===== src/rtl/hazard_stall_unit_if.sv =====
// hazard_stall_unit_if: ID-stage hazard inputs and stall/flush/forward controls.
// The pipeline drives through the master modport; the hazard unit uses slave.
`default_nettype none

interface hazard_stall_unit_if #(
  parameter int REG_AW = 5
);
  logic [REG_AW-1:0] id_rs1;
  logic [REG_AW-1:0] id_rs2;
  logic              id_rs1_used;
  logic              id_rs2_used;
  logic [REG_AW-1:0] id_rd;
  logic              id_rf_enable;
  logic              id_load_instr;
  logic              ex_jump_taken;
  logic              cu_mux_sel;
  logic              pc_le;
  logic              ifid_le;
  logic              ifid_flush;
  logic [1:0]        fwd_a_sel;
  logic [1:0]        fwd_b_sel;
  logic              stall_active;

  modport master (
    output id_rs1, id_rs2, id_rs1_used, id_rs2_used, id_rd,
           id_rf_enable, id_load_instr, ex_jump_taken,
    input  cu_mux_sel, pc_le, ifid_le, ifid_flush,
           fwd_a_sel, fwd_b_sel, stall_active
  );

  modport slave (
    input  id_rs1, id_rs2, id_rs1_used, id_rs2_used, id_rd,
           id_rf_enable, id_load_instr, ex_jump_taken,
    output cu_mux_sel, pc_le, ifid_le, ifid_flush,
           fwd_a_sel, fwd_b_sel, stall_active
  );
endinterface

`default_nettype wire


===== src/rtl/hazard_stall_unit.sv =====
// hazard_stall_unit: hazard detection, stall/flush control and operand forwarding select.
// HAZARD_FWD_EN defined: MEM/WB forwarding, load-use stalls only; undefined: stall until producer leaves WB.
`default_nettype none

module hazard_stall_unit #(
  parameter int          REG_AW  = 5,
  parameter int unsigned X0_ADDR = 0
) (
  input  wire                  clk,
  input  wire                  reset,
  hazard_stall_unit_if.slave   hz
);

  localparam logic [REG_AW-1:0] X0       = REG_AW'(X0_ADDR);
  localparam logic [1:0]        FWD_RF   = 2'b00;
  localparam logic [1:0]        FWD_MEM  = 2'b01;
  localparam logic [1:0]        FWD_WB   = 2'b10;

  typedef enum logic [1:0] {
    ST_RUN   = 2'd0,
    ST_STALL = 2'd1,
    ST_FLUSH = 2'd2
  } state_t;

  state_t            state_q, state_d;
  logic [REG_AW-1:0] ex_rd_q, ex_rd_d;
  logic              ex_we_q, ex_we_d;
  logic              ex_ld_q, ex_ld_d;
  logic [REG_AW-1:0] mem_rd_q;
  logic              mem_we_q;
  logic [REG_AW-1:0] wb_rd_q;
  logic              wb_we_q;

  function automatic logic match(input logic              used,
                                 input logic              we,
                                 input logic [REG_AW-1:0] rd,
                                 input logic [REG_AW-1:0] src);
    return used && we && (rd == src) && (src != X0);
  endfunction

  logic a_ex, b_ex, a_mem, b_mem, a_wb, b_wb;
  logic ld_use, stall_cond, flush, bubble;

  always_comb begin
    a_ex  = match(hz.id_rs1_used, ex_we_q,  ex_rd_q,  hz.id_rs1);
    b_ex  = match(hz.id_rs2_used, ex_we_q,  ex_rd_q,  hz.id_rs2);
    a_mem = match(hz.id_rs1_used, mem_we_q, mem_rd_q, hz.id_rs1);
    b_mem = match(hz.id_rs2_used, mem_we_q, mem_rd_q, hz.id_rs2);
    a_wb  = match(hz.id_rs1_used, wb_we_q,  wb_rd_q,  hz.id_rs1);
    b_wb  = match(hz.id_rs2_used, wb_we_q,  wb_rd_q,  hz.id_rs2);
    ld_use = ex_ld_q && (a_ex || b_ex);
    flush  = hz.ex_jump_taken;
`ifdef HAZARD_FWD_EN
    stall_cond = ld_use;
`else
    stall_cond = ld_use || a_ex || b_ex || a_mem || b_mem || a_wb || b_wb;
`endif
    bubble = flush || stall_cond;
  end

  always_comb begin
    hz.cu_mux_sel   = bubble;
    hz.pc_le        = flush || !stall_cond;
    hz.ifid_le      = flush || !stall_cond;
    hz.ifid_flush   = flush;
    hz.stall_active = stall_cond && !flush;
`ifdef HAZARD_FWD_EN
    // The younger producer (MEM) holds the newer value when both stages match.
    hz.fwd_a_sel = a_mem ? FWD_MEM : (a_wb ? FWD_WB : FWD_RF);
    hz.fwd_b_sel = b_mem ? FWD_MEM : (b_wb ? FWD_WB : FWD_RF);
`else
    hz.fwd_a_sel = FWD_RF;
    hz.fwd_b_sel = FWD_RF;
`endif
  end

  always_comb begin
    ex_rd_d = hz.id_rd;
    ex_we_d = !bubble && hz.id_rf_enable && (hz.id_rd != X0);
    ex_ld_d = !bubble && hz.id_load_instr && (hz.id_rd != X0);
    if (flush)
      state_d = ST_FLUSH;
    else if (stall_cond)
      state_d = ST_STALL;
    else
      state_d = ST_RUN;
  end

  always_ff @(posedge clk or posedge reset) begin
    if (reset) begin
      state_q  <= ST_RUN;
      ex_rd_q  <= '0;
      ex_we_q  <= 1'b0;
      ex_ld_q  <= 1'b0;
      mem_rd_q <= '0;
      mem_we_q <= 1'b0;
      wb_rd_q  <= '0;
      wb_we_q  <= 1'b0;
    end else begin
      state_q  <= state_d;
      ex_rd_q  <= ex_rd_d;
      ex_we_q  <= ex_we_d;
      ex_ld_q  <= ex_ld_d;
      mem_rd_q <= ex_rd_q;
      mem_we_q <= ex_we_q;
      wb_rd_q  <= mem_rd_q;
      wb_we_q  <= mem_we_q;
    end
  end

  // Any non-RUN state was entered through a bubble, so EX must hold no producer.
  a_bubble_after_stall: assert property (@(posedge clk) disable iff (reset)
    (state_q != ST_RUN) |-> !(ex_we_q || ex_ld_q));

endmodule

`default_nettype wire


===== src/flat_wrapper.sv =====
// flat-port wrapper written by rule: the top's interface ports become plain ports
module hazard_stall_unit_flat 
#(
  parameter int          REG_AW  = 5,
  parameter int unsigned X0_ADDR = 0
)
  (clk, reset, hz_id_rs1, hz_id_rs2, hz_id_rs1_used, hz_id_rs2_used, hz_id_rd, hz_id_rf_enable, hz_id_load_instr, hz_ex_jump_taken, hz_cu_mux_sel, hz_pc_le, hz_ifid_le, hz_ifid_flush, hz_fwd_a_sel, hz_fwd_b_sel, hz_stall_active);
  hazard_stall_unit_if #(.REG_AW(REG_AW)) hz_i ();
  input  wire clk;
  input  wire reset;
  input wire logic [$bits(hz_i.id_rs1)-1:0] hz_id_rs1;
  input wire logic [$bits(hz_i.id_rs2)-1:0] hz_id_rs2;
  input wire logic [$bits(hz_i.id_rs1_used)-1:0] hz_id_rs1_used;
  input wire logic [$bits(hz_i.id_rs2_used)-1:0] hz_id_rs2_used;
  input wire logic [$bits(hz_i.id_rd)-1:0] hz_id_rd;
  input wire logic [$bits(hz_i.id_rf_enable)-1:0] hz_id_rf_enable;
  input wire logic [$bits(hz_i.id_load_instr)-1:0] hz_id_load_instr;
  input wire logic [$bits(hz_i.ex_jump_taken)-1:0] hz_ex_jump_taken;
  output wire logic [$bits(hz_i.cu_mux_sel)-1:0] hz_cu_mux_sel;
  output wire logic [$bits(hz_i.pc_le)-1:0] hz_pc_le;
  output wire logic [$bits(hz_i.ifid_le)-1:0] hz_ifid_le;
  output wire logic [$bits(hz_i.ifid_flush)-1:0] hz_ifid_flush;
  output wire logic [$bits(hz_i.fwd_a_sel)-1:0] hz_fwd_a_sel;
  output wire logic [$bits(hz_i.fwd_b_sel)-1:0] hz_fwd_b_sel;
  output wire logic [$bits(hz_i.stall_active)-1:0] hz_stall_active;
  assign hz_i.id_rs1 = hz_id_rs1;
  assign hz_i.id_rs2 = hz_id_rs2;
  assign hz_i.id_rs1_used = hz_id_rs1_used;
  assign hz_i.id_rs2_used = hz_id_rs2_used;
  assign hz_i.id_rd = hz_id_rd;
  assign hz_i.id_rf_enable = hz_id_rf_enable;
  assign hz_i.id_load_instr = hz_id_load_instr;
  assign hz_i.ex_jump_taken = hz_ex_jump_taken;
  assign hz_cu_mux_sel = hz_i.cu_mux_sel;
  assign hz_pc_le = hz_i.pc_le;
  assign hz_ifid_le = hz_i.ifid_le;
  assign hz_ifid_flush = hz_i.ifid_flush;
  assign hz_fwd_a_sel = hz_i.fwd_a_sel;
  assign hz_fwd_b_sel = hz_i.fwd_b_sel;
  assign hz_stall_active = hz_i.stall_active;
  hazard_stall_unit #(.REG_AW(REG_AW), .X0_ADDR(X0_ADDR)) u_core (.clk(clk), .reset(reset), .hz(hz_i));
endmodule

===== config.mk =====
export PLATFORM = ihp-sg13g2
export DESIGN_NAME = hazard_stall_unit_flat
export DESIGN_NICKNAME = d
export VERILOG_FILES = /design/src/rtl/hazard_stall_unit_if.sv /design/src/rtl/hazard_stall_unit.sv /design/src/flat_wrapper.sv
export SDC_FILE = /design/constraint.sdc
export NUM_CORES = 1
export LEC_CHECK = 0
export BUFFER_PORTS_ARGS = -buffer_cell sg13g2_buf_2
export CAP_MARGIN = 10
export CORE_MARGIN = 20
export CORE_UTILIZATION = 45
export DETAILED_ROUTE_END_ITERATION = 10
export PLACE_DENSITY = 0.73
export SYNTH_ARGS = -nofsm -noshare
export SYNTH_HDL_FRONTEND = slang
export SYNTH_SLANG_ARGS = --single-unit

===== constraint.sdc =====
create_clock -name clk -period 1.16 [get_ports clk]
set_input_delay 0.116 -clock clk [delete_from_list [all_inputs] [get_ports clk]]
set_output_delay 0.116 -clock clk [all_outputs]
set_load 0.02 [all_outputs]

After elaboration in Yosys (flattened, before gate mapping)
Cells that the tools add are included.

storage, ports and cells
  bits in registers = 19
  bits of input ports = 22
  output and inout bits = 9

operators by class
  equal/unequal tests = 6
  reduce and logical (&&, ||, !) cells = 39

operator list
  cell               count
  $eq 5x5->1         6
  $logic_and 1x1->1  24
  $reduce_bool 5->1  3
  $logic_or 1x1->1   9
  $logic_not 1->1    3

Longest topological paths before layout
  depth after elaboration = 15
  gate-level depth with buffers = 6
  mapped depth without buffers = 5

Worst setup path after synthesis
OpenSTA, ideal clock, no wires.

  kind = register to output
  start = register u_core.ex_rd_q[0]
  end = output port hz_pc_le
  arrival = 0.950 ns
  data required time = 1.044 ns
  slack = 0.094 ns
  cell stages (with the launch flop) = 7
  path buffers = 1
  cells stage by stage = dfrbpq_1 xor2_1 nor4_2 a22oi_1 a21o_1 a21o_1 buf_1

between the ends
  longest elaborated chain between the ends = 13
  elaborated cells on any way between the ends = 16
  classes of those cells = eq/ne: 2; reduce/logical: 14

RTL lines
  element                             line                      source
  from (decl)                         hazard_stall_unit.sv:26   logic [REG_AW-1:0] ex_rd_q, ex_rd_d;
  from (signal assigned)              hazard_stall_unit.sv:101  ex_rd_q <= ex_rd_d;
  $eq 5x5->1                          hazard_stall_unit.sv:38   return used && we && (rd == src) && (src != X0);
  $logic_and 1x1->1 (2 in series)     hazard_stall_unit.sv:38
  $logic_or 1x1->1                    hazard_stall_unit.sv:51   ld_use = ex_ld_q && (a_ex || b_ex);
  $logic_and 1x1->1                   hazard_stall_unit.sv:51
  $logic_or 1x1->1                    hazard_stall_unit.sv:56   stall_cond = ld_use || a_ex || b_ex || a_mem || b_mem || a_wb || b_wb;
  $logic_or 1x1->1 (*) (5 in series)  hazard_stall_unit.sv:56
  $logic_not 1->1 (*)                 -
  $logic_or 1x1->1 (*)                -
  to (decl)                           flat_wrapper.sv:20        output wire logic [$bits(hz_i.pc_le)-1:0] hz_pc_le;

Mark *: on every way between the ends. The rest lies on a longest branch, timed or not.

Worst setup path after layout
  start = register u_core.ex_rd_q[4]
  end = output port hz_cu_mux_sel

between the ends
  longest elaborated chain between the ends = 12
  elaborated cells on any way between the ends = 15
  classes of those cells = eq/ne: 2; reduce/logical: 13

RTL lines
  element                             line                     source
  $eq 5x5->1                          hazard_stall_unit.sv:38
  $logic_and 1x1->1 (2 in series)     hazard_stall_unit.sv:38
  $logic_or 1x1->1                    hazard_stall_unit.sv:51
  $logic_and 1x1->1                   hazard_stall_unit.sv:51
  $logic_or 1x1->1                    hazard_stall_unit.sv:56
  $logic_or 1x1->1 (*) (5 in series)  hazard_stall_unit.sv:56
  $logic_or 1x1->1 (*)                hazard_stall_unit.sv:58  bubble = flush || stall_cond;
  to (decl)                           flat_wrapper.sv:19       output wire logic [$bits(hz_i.cu_mux_sel)-1:0] hz_cu_mux_sel;

Marks and branches as above.

==> metrics.txt <==
# TYPE chip_impl_metric gauge
chip_impl_metric{name="cts.path.max_buffers",unit=""} 2
chip_impl_metric{name="synthDistinctLibCells",unit=""} 18
chip_impl_metric{name="design.core.area",unit="um2"} 3480
chip_impl_metric{name="fill_cells",unit=""} 184
chip_impl_metric{name="final-max-slew-violation-count",unit=""} 0
chip_impl_metric{name="max_cap_violations",unit=""} 0
chip_impl_info{name="result_of_the_run",value="complete, but fails checks"} 1
chip_impl_metric{name="crit_arrival",unit="ps"} 1180
chip_impl_metric{name="path_max_fanout",unit=""} 3
chip_impl_metric{name="grt_start_max_net_pins",unit=""} 9
chip_impl_metric{name="floorplan.initialDensity",unit="%"} 49.7
chip_impl_info{name="hold_class",value="input port to flop"} 1
chip_impl_metric{name="synthCells",unit=""} 83
chip_impl_metric{name="hold-path-cell-count",unit=""} 1
chip_impl_metric{name="finish.utilization",unit="%"} 60.9
chip_impl_metric{name="worst_pin_slew",unit="ps"} 208
chip_impl_metric{name="h_tree_levels",unit=""} 2
chip_impl_info{name="critPathMostFrequentCell",value="buf_2"} 1
chip_impl_metric{name="tns",unit="ps"} -503
chip_impl_metric{name="ioPinCount",unit=""} 31
chip_impl_metric{name="cts_inserted_buffers",unit=""} 5
chip_impl_metric{name="num_rows",unit=""} 15
chip_impl_metric{name="area_growth_syn_to_layout",unit="%"} 22.4
chip_impl_metric{name="clock_input_transition_at_the_sequential_cells_of_the_worst_setup_and_hold_paths",unit="ps"} 60
chip_impl_metric{name="fmaxAchievable",unit="MHz"} 772
chip_impl_metric{name="clk_latency",unit="ps"} 180
chip_impl_metric{name="wl_per_cell",unit="um"} 26.7
chip_impl_info{name="worst_setup_path_end_kind",value="primary output"} 1
chip_impl_metric{name="slew_headroom",unit="%"} 91.7
chip_impl_metric{name="critical_path.max_stage_delay",unit="ps"} 220
chip_impl_metric{name="die_height",unit="um"} 102
chip_impl_info{name="cts_tree",value="built"} 1
chip_impl_info{name="crit_path_kind",value="flop to primary output"} 1
chip_impl_info{name="critical-path-top-delay-family",value="compound AO/OA/AOI/OAI gates"} 1
chip_impl_metric{name="worst-r2r-setup-slack",unit="ps"} 70
chip_impl_metric{name="post_route_cells_drive_above_1_share",unit="%"} 35.0
chip_impl_info{name="worstSetupStartpointType",value="flop"} 1
chip_impl_metric{name="grtUsageTotal",unit="%"} 4.69
chip_impl_metric{name="postRouteWirelength",unit="um"} 3290
chip_impl_metric{name="dpl.hpwl",unit="um"} 2730
chip_impl_metric{name="detailed_router_s_first_iteration_violation_count",unit=""} 25
chip_impl_info{name="clock_tree.root_cell",value="buf_2"} 1
chip_impl_metric{name="cellLeakagePower",unit="nW"} 96.8
chip_impl_metric{name="area_of_the_multi_input_gates",unit="um2"} 795
chip_impl_metric{name="path_depth",unit=""} 7
chip_impl_metric{name="dieArea",unit="um2"} 10400
chip_impl_metric{name="final_setup_violating_endpoints",unit=""} 4
chip_impl_metric{name="hold_violations",unit=""} 0
chip_impl_metric{name="sequential_cell_area",unit="um2"} 887
chip_impl_metric{name="io_buffer_count",unit=""} 25
chip_impl_metric{name="detail_route.first_pass.iterations",unit=""} 4
chip_impl_info{name="failed_checks",value="setup timing"} 1
chip_impl_metric{name="pins_over_their_fanout_limit",unit=""} 0
chip_impl_metric{name="worst_path_setup_slack_after_routing",unit="ps"} -135
chip_impl_metric{name="floorplan.tapcells",unit=""} 0
chip_impl_metric{name="sequential_to_total_area_share_from_yosys_stat",unit="%"} 50.9
chip_impl_info{name="timing.rr.end",value="u_core.ex_we_q$_DFF_PP0_"} 1
chip_impl_metric{name="final_min_period_over_clock_period",unit="%"} 112
chip_impl_info{name="grt_setup_unrepaired",value="true"} 1
chip_impl_metric{name="ff2ff_path_depth",unit=""} 7
chip_impl_metric{name="grt_antenna_before_repair",unit=""} 0
chip_impl_metric{name="ys_warn_count",unit=""} 1
chip_impl_metric{name="worst-endpoint-required",unit="ps"} 1040
chip_impl_info{name="timing.hold.worst.start",value="hz_id_rd[2]"} 1
chip_impl_metric{name="grt_overflow",unit=""} 0
chip_impl_info{name="mostFrequentLayoutCell",value="buf_2"} 1
chip_impl_metric{name="p_per_cell_area",unit="nW/um2"} 584
chip_impl_metric{name="ir_drop",unit="uV"} 2200
chip_impl_metric{name="grt_pass1_wl",unit="um"} 5190
chip_impl_metric{name="n_antenna_cell",unit=""} 0
chip_impl_metric{name="num_vias",unit=""} 667
chip_impl_metric{name="post-route-drc-count",unit=""} 0
chip_impl_metric{name="syn-mean-instance-area",unit="um2"} 20.9
chip_impl_info{name="critical-path-slowest-cell",value="dfrbpq_1"} 1
chip_impl_info{name="worstPathCellList",value="xor2_1 > nor4_2 > a22oi_1 > a21o_1 > buf_2 > nand3b_1 > buf_2"} 1
chip_impl_metric{name="grt_pass1_vias",unit=""} 718
chip_impl_metric{name="synthesis.area",unit="um2"} 1730
chip_impl_info{name="commonest_cells_after_routing_fill_and_taps_aside",value="33 x buf_2, 24 x xor2_1, 15 x dfrbpq_1"} 1
chip_impl_info{name="r2r_start",value="u_core.ex_rd_q[4]$_DFF_PP0_"} 1
chip_impl_metric{name="vias_per_cell",unit=""} 5.42
chip_impl_metric{name="ys_seq_elements",unit=""} 18
chip_impl_metric{name="clock_skew",unit="ps"} 7.87
chip_impl_metric{name="postRouteAntennaNets",unit=""} 0
chip_impl_metric{name="power",unit="mW"} 1.24
chip_impl_metric{name="weighted_congestion_reported_at_the_end_of_routability_driven_placement",unit=""} 0.568
chip_impl_metric{name="cts_num_sinks",unit=""} 18
chip_impl_metric{name="crit_buf_inv",unit=""} 2
chip_impl_metric{name="fp.dieW",unit="um"} 102
chip_impl_metric{name="fin_nets",unit=""} 145
chip_impl_info{name="whs_endpoint",value="u_core.ex_rd_q[2]$_DFF_PP0_"} 1
chip_impl_metric{name="min_period",unit="ps"} 1300
## area by class of cell
class / count / share of cell area (%)
repair buffers: 36 / 16.4
tie cells: 4 / 1.37
clock buffers: 5 / 2.14
clock inverters: 2 / 0.513
inverters: 1 / 0.257
multi-input cells: 57 / 37.5
flip-flops and latches: 18 / 41.8
## worst reg2reg max path, delay by kind of cell, from the launching register on
kind | cells | stage delay [ps]
flip-flops | 1 | 220
buffers and inverters | 2 | 160
AO/OA/AOI/OAI | 2 | 250
XOR/XNOR | 1 | 130
AND/OR/NAND/NOR | 2 | 230
## synth_stat cells
master | number | area (um2)
a21o_1 | 3 | 38.1
a21oi_1 | 1 | 9.07
a22oi_1 | 2 | 21.7
and2_1 | 4 | 36.3
and3_1 | 1 | 12.7
buf_1 | 6 | 43.5
dfrbpq_1 | 18 | 882
inv_1 | 1 | 5.44
nand3_1 | 2 | 18.1
nand3b_1 | 1 | 12.7
nor2_1 | 1 | 7.26
nor4_2 | 6 | 131
o21ai_1 | 3 | 27.2
or4_1 | 2 | 29.0
or4_2 | 1 | 16.3
tielo | 1 | 7.26
xnor2_1 | 6 | 87.1
xor2_1 | 24 | 348
## state kept, by name (all words and copies together) (netlist names)
| name | cells |
|---|---|
| u_core.ex_rd_q | 5 |
| u_core.mem_rd_q | 5 |
| u_core.wb_rd_q | 5 |
| u_core.ex_we_q | 1 |
| u_core.mem_we_q | 1 |
| u_core.wb_we_q | 1 |
## metal layers
layer	GRT usage (%)	routed length (um)	up-vias
Metal5	0	0	-
Metal4	0	25	0
Metal3	7.61	1440	10
Metal2	11.6	1820	289
Metal1	-	-	368
## per-stage QoR
step | setup slack, ps | hold slack, ps | std cells | area [um2]
3_3_place_gp | 82.1 | 210 | 107 | 1950
5_1_grt | -248 | 0.471 | 123 | 2120
2_1_floorplan | 94.0 | 148 | 86 | 1750
4_1_cts | -142 | 18.1 | 118 | 2040
3_5_place_dp | 17.0 | 212 | 107 | 1950
6_report | -135 | 27.8 | 123 | 2120
## report_power, final
| group | total (mW) | switching [mW] | internal [mW] |
|---|---|---|---|
| Sequential | 0.867 | 0.0158 | 0.851 |
| Combinational | 0.151 | 0.0753 | 0.0761 |
| Clock | 0.221 | 0.130 | 0.0908 |
| Total | 1.24 | 0.221 | 1.02 |
## worst max-delay path by stage
stage                                            start            end  slack (ps)
after floorplan            u_core.ex_rd_q[0]$_DFF_PP0_       hz_pc_le          90
after global placement                    hz_id_rs2[4]       hz_pc_le          80
after detailed placement                  hz_id_rs2[0]     hz_ifid_le          20
after CTS                 u_core.mem_rd_q[1]$_DFF_PP0_     hz_ifid_le        -140
after global routing      u_core.mem_rd_q[3]$_DFF_PP0_  hz_cu_mux_sel        -250
final                      u_core.ex_rd_q[4]$_DFF_PP0_  hz_cu_mux_sel        -140
## timing repair
item	in CTS	in global routing
hold endpoints to repair	0	4
setup buffers	4	2
endpoints found under the setup margin	4	5
hold buffers	0	4
pin swaps	5	5
gates resized for setup	4	2
## cells by family (layout without fill, tap and decap cells)
kind of cell | count (synthesis) | after routing | synth area share [%]
DFF | 18 | 18 | 50.9
buffers and inverters | 7 | 44 | 2.83
other | 1 | 4 | 0.419
xor gates and xnor gates | 30 | 30 | 25.1
AOI/OAI and AO/OA | 9 | 9 | 5.55
and+or+nand+nor | 18 | 18 | 15.2
No activity file was read; power rests on OpenSTA's default activity.
